### config.mk
export PLATFORM = ihp-sg13g2
export DESIGN_NAME = stim_cmd_parser
export DESIGN_NICKNAME = d
export VERILOG_FILES = /design/src/rtl/stim_pkg.sv /design/src/rtl/us_tick_gen.sv /design/src/rtl/stim_cmd_parser.sv
export SDC_FILE = /design/constraint.sdc
export NUM_CORES = 1
export LEC_CHECK = 0
export ABC_AREA = 1
export BUFFER_PORTS_ARGS = -buffer_cell sg13g2_buf_4
export CAP_MARGIN = 20
export CELL_PAD_IN_SITES_DETAIL_PLACEMENT = 1
export CELL_PAD_IN_SITES_GLOBAL_PLACEMENT = 2
export CORE_AREA = 20 20 194 197
export DETAILED_ROUTE_END_ITERATION = 6
export DIE_AREA = 0 0 214 217
export GPL_TIMING_DRIVEN = 0
export PLACE_DENSITY_LB_ADDON = 0.08
export SETUP_SLACK_MARGIN = 0.4
export SYNTH_ARGS = -nofsm -noshare
export SYNTH_HDL_FRONTEND = slang
export SYNTH_SLANG_ARGS = --single-unit
### constraint.sdc
create_clock -name sys_clk -period 2.2 [get_ports sys_clk]
set_clock_uncertainty 0.1 [all_clocks]
set_input_delay 0.44 -clock sys_clk [delete_from_list [all_inputs] [get_ports sys_clk]]
set_output_delay 0.44 -clock sys_clk [all_outputs]
set_load 0.02 [all_outputs]
### src/rtl/stim_pkg.sv
// Shared definitions for the stimulation command path.
// Command, error and mode codes are also used by the pulse logic.
package stim_pkg;

   localparam int DEF_CLK_PER_US = 50;
   localparam int DEF_TIMEOUT_US = 1000;

   localparam logic [15:0] PF_MAX  = 16'd100;
   localparam logic [15:0] BF_MAX  = 16'd4095;
   localparam logic [23:0] ONT_MAX = 24'd10000;

   localparam logic [7:0] HDR0_BYTE = 8'hAA;
   localparam logic [7:0] HDR1_BYTE = 8'h55;

   localparam logic [7:0] CMD_MODE = 8'h01;
   localparam logic [7:0] CMD_BF   = 8'h02;
   localparam logic [7:0] CMD_PF   = 8'h03;
   localparam logic [7:0] CMD_ONT  = 8'h04;
   localparam logic [7:0] CMD_RUN  = 8'h05;
   localparam logic [7:0] CMD_STOP = 8'h06;

   localparam logic [2:0] ERR_NONE  = 3'd0;
   localparam logic [2:0] ERR_CHK   = 3'd1;
   localparam logic [2:0] ERR_CMD   = 3'd2;
   localparam logic [2:0] ERR_LEN   = 3'd3;
   localparam logic [2:0] ERR_RANGE = 3'd4;
   localparam logic [2:0] ERR_MODE  = 3'd5;
   localparam logic [2:0] ERR_TMO   = 3'd6;

   typedef enum logic [3:0] {
      MODE_OFF    = 4'd0,
      MODE_SINGLE = 4'd1,
      MODE_RTMS   = 4'd2,
      MODE_TBS    = 4'd3,
      MODE_TEST   = 4'd4
   } mode_e;

   typedef enum logic [2:0] {
      HDR0, HDR1, CMD, LEN, PAY, CHK, EXEC
   } state_e;

   function automatic logic [7:0] exp_len(input logic [7:0] cmd);
      case (cmd)
         CMD_MODE: exp_len = 8'd1;
         CMD_BF:   exp_len = 8'd2;
         CMD_PF:   exp_len = 8'd2;
         CMD_ONT:  exp_len = 8'd3;
         default:  exp_len = 8'd0;
      endcase
   endfunction

endpackage

### src/rtl/us_tick_gen.sv
// One-cycle strobe every CLK_PER_US clocks; clr_i restarts the period.
// Kept standalone so the pulse logic can share it.
module us_tick_gen #(
   parameter int CLK_PER_US = 50
) (
   input  logic clk_i,
   input  logic rst_ni,
   input  logic clr_i,
   output logic tick_o
);

   localparam int CW = (CLK_PER_US > 1) ? $clog2(CLK_PER_US) : 1;
   localparam logic [CW-1:0] LAST = CW'(CLK_PER_US - 1);

   logic [CW-1:0] cnt_q;

   assign tick_o = !clr_i && (cnt_q == LAST);

   always_ff @(posedge clk_i or negedge rst_ni) begin
      if (!rst_ni) begin
         cnt_q <= '0;
      end else if (clr_i || cnt_q == LAST) begin
         cnt_q <= '0;
      end else begin
         cnt_q <= cnt_q + 1'b1;
      end
   end

endmodule

### src/rtl/stim_cmd_parser.sv
// Framed UART command decoder driving the stimulation parameters.
// Values commit only in EXEC, after the whole frame has been checked.
module stim_cmd_parser
   import stim_pkg::*;
#(
   parameter int CLK_PER_US = DEF_CLK_PER_US,
   parameter int TIMEOUT_US = DEF_TIMEOUT_US
) (
   input  logic        sys_clk,
   input  logic        sys_rst_n,
   input  logic [7:0]  rx_data,
   input  logic        rx_valid,
   output logic [3:0]  stimulate_mod,
   output logic [11:0] burst_frequency,
   output logic [11:0] pulses_frequency,
   output logic [23:0] igbt_on_time,
   output logic        stim_run,
   output logic        frame_ok,
   output logic        frame_err,
   output logic [2:0]  err_code
);

   localparam int IW = $clog2(TIMEOUT_US + 1);
   localparam logic [IW-1:0] TMO = IW'(TIMEOUT_US);

   state_e      state_q;
   logic [7:0]  cmd_q;
   logic [7:0]  len_q;
   logic [7:0]  idx_q;
   logic [7:0]  sum_q;
   logic [23:0] pay_q;
   logic        chk_bad_q;
   logic [IW-1:0] idle_q;

   logic [3:0]  mode_q;
   logic [11:0] bf_q;
   logic [11:0] pf_q;
   logic [23:0] ont_q;
   logic        run_q;
   logic        ok_q;
   logic        err_q;
   logic [2:0]  ecode_q;

   logic        tick;
   logic        idle_clr;
   logic        timeout;
   logic [2:0]  verr_d;

   assign stimulate_mod    = mode_q;
   assign burst_frequency  = bf_q;
   assign pulses_frequency = pf_q;
   assign igbt_on_time     = ont_q;
   assign stim_run         = run_q;
   assign frame_ok         = ok_q;
   assign frame_err        = err_q;
   assign err_code         = ecode_q;

   // Idle time only accumulates while a frame is in progress.
   assign idle_clr = rx_valid || state_q == HDR0 || state_q == EXEC;
   assign timeout  = !idle_clr && idle_q == TMO;

   us_tick_gen #(
      .CLK_PER_US(CLK_PER_US)
   ) u_tick (
      .clk_i (sys_clk),
      .rst_ni(sys_rst_n),
      .clr_i (idle_clr),
      .tick_o(tick)
   );

   always_ff @(posedge sys_clk or negedge sys_rst_n) begin
      if (!sys_rst_n) begin
         idle_q <= '0;
      end else if (idle_clr) begin
         idle_q <= '0;
      end else if (tick && idle_q != TMO) begin
         idle_q <= idle_q + 1'b1;
      end
   end

   always_comb begin
      verr_d = ERR_NONE;
      if (chk_bad_q) begin
         verr_d = ERR_CHK;
      end else if (cmd_q == 8'h00 || cmd_q > CMD_STOP) begin
         verr_d = ERR_CMD;
      end else if (len_q != exp_len(cmd_q)) begin
         verr_d = ERR_LEN;
      end else begin
         case (cmd_q)
            CMD_MODE:
               if (pay_q[7:0] > 8'd4) verr_d = ERR_RANGE;
            CMD_BF:
               if (pay_q[15:0] == 16'd0 || pay_q[15:0] > BF_MAX)
                  verr_d = ERR_RANGE;
            CMD_PF:
               if (pay_q[15:0] == 16'd0 || pay_q[15:0] > PF_MAX)
                  verr_d = ERR_RANGE;
            CMD_ONT:
               if (pay_q == 24'd0 || pay_q > ONT_MAX)
                  verr_d = ERR_RANGE;
            CMD_RUN:
               if (mode_q == MODE_OFF) verr_d = ERR_MODE;
            default: verr_d = ERR_NONE;
         endcase
      end
   end

   always_ff @(posedge sys_clk or negedge sys_rst_n) begin
      if (!sys_rst_n) begin
         state_q   <= HDR0;
         cmd_q     <= '0;
         len_q     <= '0;
         idx_q     <= '0;
         sum_q     <= '0;
         pay_q     <= '0;
         chk_bad_q <= 1'b0;
         mode_q    <= MODE_OFF;
         bf_q      <= 12'd0;
         pf_q      <= 12'd1;
         ont_q     <= 24'd100;
         run_q     <= 1'b0;
         ok_q      <= 1'b0;
         err_q     <= 1'b0;
         ecode_q   <= ERR_NONE;
      end else begin
         ok_q  <= 1'b0;
         err_q <= 1'b0;
         if (timeout) begin
            state_q <= HDR0;
            err_q   <= 1'b1;
            ecode_q <= ERR_TMO;
         end else if (state_q == EXEC) begin
            state_q <= HDR0;
            if (verr_d == ERR_NONE) begin
               ok_q <= 1'b1;
               case (cmd_q)
                  CMD_MODE: begin
                     mode_q <= pay_q[3:0];
                     run_q  <= 1'b0;
                  end
                  CMD_BF: begin
                     bf_q  <= pay_q[11:0];
                     run_q <= 1'b0;
                  end
                  CMD_PF: begin
                     pf_q  <= pay_q[11:0];
                     run_q <= 1'b0;
                  end
                  CMD_ONT: begin
                     ont_q <= pay_q;
                     run_q <= 1'b0;
                  end
                  CMD_RUN: run_q <= 1'b1;
                  default: run_q <= 1'b0;
               endcase
            end else begin
               err_q   <= 1'b1;
               ecode_q <= verr_d;
            end
         end else if (rx_valid) begin
            unique case (state_q)
               HDR0:
                  if (rx_data == HDR0_BYTE) state_q <= HDR1;
               HDR1:
                  if (rx_data == HDR1_BYTE) state_q <= CMD;
                  else if (rx_data != HDR0_BYTE) state_q <= HDR0;
               CMD: begin
                  cmd_q   <= rx_data;
                  sum_q   <= rx_data;
                  state_q <= LEN;
               end
               LEN: begin
                  len_q   <= rx_data;
                  sum_q   <= sum_q + rx_data;
                  pay_q   <= '0;
                  idx_q   <= '0;
                  state_q <= (rx_data == 8'd0) ? CHK : PAY;
               end
               PAY: begin
                  pay_q <= {pay_q[15:0], rx_data};
                  sum_q <= sum_q + rx_data;
                  idx_q <= idx_q + 8'd1;
                  if (idx_q == len_q - 8'd1) state_q <= CHK;
               end
               CHK: begin
                  chk_bad_q <= (rx_data != sum_q);
                  state_q   <= EXEC;
               end
               default: state_q <= HDR0;
            endcase
         end
      end
   end

endmodule

==> results of run 1 <==
[path summary, 6_finish.rpt]
path	startpoint	to	cells after the start
setup / recovery	pay_q[7]	err_code[2]	17
max in group asynchronous	sys_rst_n	cmd_q[3]	5
hold / removal	rx_data[7]	pay_q[7]	3
min in group asynchronous	sys_rst_n	pay_q[11]	3
hold reg to reg	igbt_on_time[19]	igbt_on_time[19]	1
setup reg to reg	pay_q[7]	err_code[2]	17
[cell type report]
type                       count  area [sq um]  area share
multi-input combinational    495          4538      0.2917
clock inverter                 6         32.66    0.002100
timing repair buffer         164          1983      0.1275
inverter                      97         573.4     0.03686
buffer                        30         342.9     0.02205
clock buffer                  49          1504     0.09670
sequential                   134          6581      0.4231
[logic make-up (layout without fill, tap and decap cells)]
logic type	count (synthesis)	in the layout	synth area share
buffers and inverters	127	346	0.06564
DFF	134	134	0.5641
xor gates and xnor gates	17	17	0.02120
muxes	1	1	0.001559
and+or+nand+nor	355	355	0.2507
AOI/OAI and AO/OA	122	122	0.09681
[cell usage after synthesis]
cell type,instances
nand2_1,163
dfrbpq_1,134
inv_1,96
o21ai_1,72
nor2_1,64
a21oi_1,43
nand4_1,28
nand3_1,27
buf_1,24
nor3_1,24
and2_1,22
xnor2_1,10
nor4_1,8
xor2_1,7
nand2b_1,6
buf_2,5
a22oi_1,4
nand3b_1,3
nor3_2,3
a21o_1,2
nor2b_1,2
a221oi_1,1
and3_1,1
buf_4,1
inv_2,1
mux2_1,1
nand2_2,1
nor2_2,1
or2_1,1
or3_1,1
[timing repair]
item	4_1_cts	5_1_grt
setup buffers	30	25
endpoints found under the setup margin	100	104
pin swaps	16	20
hold buffers	0	0
resized for setup	82	62
[cells in the final DEF (no fill, tap or decap), types with 5 or more instances in the layout]
cell,netlist,layout
a21oi_1,43,40
and2_1,22,22
buf_1,24,94
buf_16,0,22
buf_2,5,17
buf_4,1,66
buf_8,0,44
dfrbpq_1,134,125
dfrbpq_2,0,9
inv_1,96,88
inv_2,1,10
inv_4,0,5
nand2_1,163,127
nand2_2,1,37
nand2b_1,6,5
nand3_1,27,27
nand4_1,28,28
nor2_1,64,53
nor2_2,1,12
nor3_1,24,19
nor3_2,3,8
nor4_1,8,8
o21ai_1,72,72
xnor2_1,10,10
xor2_1,7,7
[metrics by stage]
step	hold slack [ns]	total power (W)	TNS [ns]	setup WS [ns]	instances
finish	0.1738	0.008840	0	0.2008	975
floorplan	0.1568	0.005079	0	0.5477	756
CTS	0.1661	0.008742	0	0.2776	950
global placement	0.1709	0.005462	0	0.1408	819
detailed placement	0.1734	0.005539	-1.136	-0.1522	865
global route	0.1751	0.009253	0	0.05298	975
[state kept, by name, summed over array words and instances, names as in the netlist, 4 cells and up]
name / cells
pay_q: 24
idle_q: 10
sum_q: 8
burst_frequency: 12
stimulate_mod: 4
idx_q: 8
u_tick.cnt_q: 6
len_q: 8
cmd_q: 8
igbt_on_time: 24
pulses_frequency: 12
[critical path: cells and delay by family, from the launching register on]
family / cells / cell delay, ns
compound gates: 2 / 0.19
buf+inv: 8 / 0.64
flops: 1 / 0.20
simple gates: 7 / 0.75
[routing by layer]
| layer | vias to the layer above | part of all wire | global-route usage |
|---|---|---|---|
| Metal5 | - | 0 | 0 |
| Metal2 | 2687 | 0.56 | 0.1994 |
| Metal1 | 3009 | - | - |
| Metal3 | 42 | 0.43 | 0.1245 |
| Metal4 | 0 | 0.0089 | 0 |
[power by group]
group	internal (W)	switching, W
Clock	0.00216	0.000900
Combinational	0.000618	0.000983
Sequential	0.00394	0.000234
Total	0.00672	0.00212
==> metrics.yaml, run 1 <==
outcome: "complete, but fails checks"
violations: "max-fanout violations"
wl_metal2_um: 15190
placed_area_sq_mm: 0.01289
final.min_clock_period_ns: 1.999
fin_area_sq_mm: 0.01555
grt_pass1_wl_um: 42540
clk_transition_reported_paths_ns: 0.02
drtAntennaViolNets: 0
port_buffers: 63
core-area_sq_mm: 0.03021
cts_sinks: 134
worstPathRequired_ns: 2.35
min_period_over_period: 0.9087
drv_fanout: 1
fin_util: 0.5148
start_util: 0.3852
dp_hpwl_um: 19860
ys_warn_count: 1
finalMaxSlewViolations: 0
cp-start-kind: "flip-flop"
diodes: 0
vias: 5738
peakVddDrop_mv: 10.18
die_area_sq_mm: 0.04644
slew_headroom: 0.8676
track_usage: 0.07912
final_hold_viol_count: 0
max_cap_viol_count: 0
fmaxAchievable_mhz: 500.2
row_count: 46
arrival_ns: 2.15
cts.path.max_buffers: 3
drive_above_1_share: 0.2400
synth_top_cell_by_area: "dfrbpq_1"
die_x_um: 214
tightest_slew_ns: 0.3319
syn_to_final_growth_pct: 33.66
rsz0062_at_grt: "yes"
cts_tree: "done"
cts_buffers: 49
n_tap_cell: 0
drc: 0
path_cells: "inv_4 -> nand3_1 -> buf_1 -> o21ai_1 -> nand3_1 -> nand2_2 -> nand3_1 -> buf_1 -> buf_1 -> buf_1 -> buf_1 -> buf_2 -> o21ai_1 -> buf_2 -> nand2_2 -> nor2_2 -> nor2_1"
via_per_inst: 5.885
grt_pass1_vias: 6185
io-pin-count: 69
syn-num-nets: 767
setup_viol: 0
fillers: 2007
slowest_delay_ns: 0.20
wl_metal3_um: 11860
gr-total-overflow: 0
antenna_found_initial: 0
synth_area_sq_mm: 0.01164
synth_cell_types: 30
syn_avg_cell_area_sq_um: 15.39
die_y_um: 217
crit_type: "reg2reg"
leakage_nw: 938.5
first_pass_iters: 4
drt_iter0_markers: 242
cts_root_buf: "buf_8"
grt_max_degree: 17
clock_latency_ns: 0.37
critPathSlowestCell: "dfrbpq_2"
path_max_fanout: 4
final_nets: 982
place_congestion: 0.4771
yosys-top-cells-area: "dfrbpq_1 (56%), nand2_1 (10%), o21ai_1 (5.6%)"
detail_route.wl_per_cell_um: 27.99
yosysSeqAreaShare: 0.5641
cp-end-kind: "flip-flop"
min_path_type: "in2reg"
ys_seq_elements: 134
powerDensity_mw_per_mm2: 568.3
wl_um: 27290
r2r_slack_ns: 0.20
synthCells: 756
dr_wl_metal4_um: 243
synth.top_cell.area_share: 0.5641
cp_common_cell: "buf_1"
htreeDepth: 5
Power figures use the tool's default switching activity.
==> run 2: changes to the inputs <==
Settings changed: CORE_AREA 20 20 194 197 to 20 20 195 198, DIE_AREA 0 0 214 217 to 0 0 215 218, SYNTH_HIERARCHICAL set to 1.
==> run 2 against run 1 <==
  * The run still ends with max-fanout violations unresolved
  * Worst hold slack worse by 0.0076 ns
  * Non-clock buffer count up 26
  * Cell area up 2.4%
  * Critical path depth up 1
  * Synthesized cell count up 0.66%
  * Count of clock-buffer cells in the layout unchanged
  * Flip-flop and latch count unchanged
  * Maximum frequency up 2.4%
  * Synthesized area up 0.53%
  * Sequential share of layout area down 0.97 points
  * Critical endpoint is now err_code[1]
==> metrics.yaml, run 2 <==
antenna_found_initial: 0  # unchanged
synth_cell_types: 29  # -3.3%
slew_headroom: 0.8865  # +0.01885
syn_avg_cell_area_sq_um: 15.37  # -0.13%
ctsHoldBuffers: 0  # unchanged
pre_cts_ws_ns: -0.2439  # -0.09171 ns
path_max_fanout: 3  # -1
arrival_ns: 2.11  # -0.04 ns
outcome: "complete, but fails checks"
clock_latency_ns: 0.38  # about the same
powerDensity_mw_per_mm2: 550.7  # -3.1%
gr-total-overflow: 0  # unchanged
tightest_slew_ns: 0.2846  # -0.04727 ns
ys_seq_elements: 134  # unchanged
placed_area_sq_mm: 0.01296  # +0.61%
fin_area_sq_mm: 0.01593  # +2.4%
synth_common_cells: "nand2_1 (177), dfrbpq_1 (134), inv_1 (91)"
worstPathRequired_ns: 2.35  # about the same
fmaxAchievable_mhz: 512.0  # +2.4%
core-area_sq_mm: 0.03038  # +0.55%
clk_transition_reported_paths_ns: 0.02  # about the same
fin_ws_ns: 0.2467  # +0.04598 ns
final.min_clock_period_ns: 1.953  # -0.04598 ns
dp_hpwl_um: 20420  # +2.8%
drv_fanout: 1  # unchanged
violations: "max-fanout violations"
rr_worst_depth: 18  # +1
cts_tree: "done"
port_buffers: 63  # unchanged
wl_metal3_um: 12400  # +4.5%
drtAntennaViolNets: 0  # unchanged
leakage_nw: 926.6  # -1.3%
die_x_um: 215  # +0.47%
cts.path.max_buffers: 3  # unchanged
synth_top_cell_by_area: "dfrbpq_1"
syn_to_final_growth_pct: 36.20
crit_cells: 18  # +1
place_congestion: 0.4763  # -0.17%
path_cells: "inv_4 -> nand3_1 -> buf_1 -> buf_1 -> nor2_1 -> o21ai_1 -> a21oi_2 -> nand3_1 -> buf_1 -> buf_1 -> buf_1 -> buf_1 -> buf_1 -> o21ai_1 -> buf_2 -> nand2_2 -> o21ai_1 -> nand2_1"
max_cap_viol_count: 0  # unchanged
detail_route.wl_per_cell_um: 28.29  # +1.1%
ys.flop_type: "dfrbpq_1"
grt_pass1_vias: 6321  # +2.2%
peakVddDrop_mv: 8.333  # -18%
cp_num_buf_inv: 9  # +1
grt_max_degree: 17  # unchanged
wl_um: 28520  # +4.5%
grt_pass1_wl_um: 42930  # +0.91%
mostFrequentLayoutCells: "nand2_1 (147), dfrbpq_1 (122), buf_1 (118)"
drt_iter0_markers: 192  # -21%
critPathSlowestCell: "dfrbpq_2"
syn-num-nets: 772  # +0.65%
synth_most_common_cell: "nand2_1"
synth.top_cell.area_share: 0.5611  # -0.002973
io-pin-count: 69  # unchanged
cp-end-kind: "flip-flop"
final_nets: 1015  # +3.4%
n_tap_cell: 0  # unchanged
synthCells: 761  # +0.66%
diodes: 0  # unchanged
ys_warn_count: 4  # +3
path_delay_family: "buffers and inverters"
final_hold_viol_count: 0  # unchanged
rsz0062_at_grt: "yes"
dr_wl_metal4_um: 451  # +86%
drive_above_1_share: 0.2440  # +0.004048
cts_sinks: 134  # unchanged
fin_util: 0.5245  # +0.009653
yosys-top-cells-area: "dfrbpq_1 (56%), nand2_1 (11%), o21ai_1 (5.9%)"
drc: 0  # unchanged
cts_buffers: 49  # unchanged
start_util: 0.3851  # about the same
wl_metal2_um: 15670  # +3.2%
die_y_um: 218  # +0.46%
finalMaxSlewViolations: 0  # unchanged
row_count: 46  # unchanged
fillers: 2026  # +0.95%
cp_common_cell: "buf_1"
track_usage: 0.07979  # +0.0006697
cts_root_buf: "buf_8"
synth_area_sq_mm: 0.01170  # +0.53%
min_period_over_period: 0.8878  # -0.02090
yosysSeqAreaShare: 0.5611  # -0.002973
htreeDepth: 5  # unchanged
tns_ns: 0  # unchanged
slowest_delay_ns: 0.19  # about the same
cp-start-kind: "flip-flop"
crit_type: "reg2reg"
first_pass_iters: 4  # unchanged
min_path_type: "in2reg"
die_area_sq_mm: 0.04687  # +0.93%
min_path_cells: 3  # unchanged
layout_commonest_cell: "nand2_1"
vias: 5965  # +4.0%
setup_viol: 0  # unchanged
via_per_inst: 5.918  # +0.55%
-- run 2: cell count changes after synthesis, sizes merged, moves of 3 or more --
cell / delta
nor2b: +12
nand3: +8
nand4: -6
o21ai: +4
a21oi: -10
and2: -13
xnor2: +3
nand2: +15
-- run 2: timing repair --
item,CTS,global route
pin swaps,15,29
resized for setup,89,66
setup buffers,56,25
cloned,0,0
endpoints found under the setup margin,84,68
hold endpoints to repair,0,0
-- run 2: logic make-up after synthesis --
kind of cell	synth area share
DFF	0.5611
buffers and inverters	0.06467
xor gates and xnor gates	0.02481
and+or+nand+nor	0.2539
AOI/OAI and AO/OA	0.09397
muxes	0.001551
-- run 2: layout make-up --
type / count / area (sq um) / share of cell area
clock inverters: 6 / 32.66 / 0.002050
repair buffers: 192 / 2293 / 0.1439
multi-input cells: 504 / 4621 / 0.2900
flip-flops and latches: 134 / 6586 / 0.4133
plain buffers: 28 / 330.2 / 0.02072
clock buffers: 49 / 1504 / 0.09440
inverters: 95 / 566.1 / 0.03553
-- run 2: power by group --
group          internal [W]  switching [W]  total [W]
logic              0.000600       0.000971    0.00157
registers           0.00392       0.000223    0.00414
clock network       0.00216       0.000897    0.00306
-- run 2: worst paths after layout --
path                       slack [ns]             start          endpoint
setup / recovery                 0.25          pay_q[7]       err_code[1]
hold / removal                   0.17        rx_data[1]          cmd_q[1]
setup reg to reg                 0.25          pay_q[7]       err_code[1]
hold reg to reg                  0.17  igbt_on_time[21]  igbt_on_time[21]
max in group asynchronous        1.09         sys_rst_n          cmd_q[4]
min in group asynchronous        0.31         sys_rst_n        state_q[2]
-- run 2: per-layer routing --
metal   part of all wire  track usage
Metal2              0.55       0.2005
Metal5                 0            0
Metal3              0.43       0.1256
Metal4             0.016    0.0001861
-- run 2: worst reg2reg max path, stage by stage (launching register included) --
cell and delay, ns:
dfrbpq_2 0.19, inv_4 0.03, nand3_1 0.15, buf_1 0.11
buf_1 0.06, nor2_1 0.10, o21ai_1 0.11, a21oi_2 0.08
nand3_1 0.13, buf_1 0.10, buf_1 0.06, buf_1 0.06
buf_1 0.07, buf_1 0.07, o21ai_1 0.12, buf_2 0.11
nand2_2 0.06, o21ai_1 0.06, nand2_1 0.06
-- run 2: per-stage QoR --
| step | hold slack, ns | instances | total power [W] |
|---|---|---|---|
| 2_1_floorplan | 0.1624 | 761 | 0.005003 |
| 3_3_place_gp | 0.1681 | 824 | 0.005364 |
| 3_5_place_dp | 0.1706 | 872 | 0.005460 |
| 4_1_cts | 0.1553 | 983 | 0.008705 |
| 5_1_grt | 0.1185 | 1008 | 0.009159 |
| 6_report | 0.1661 | 1008 | 0.008774 |
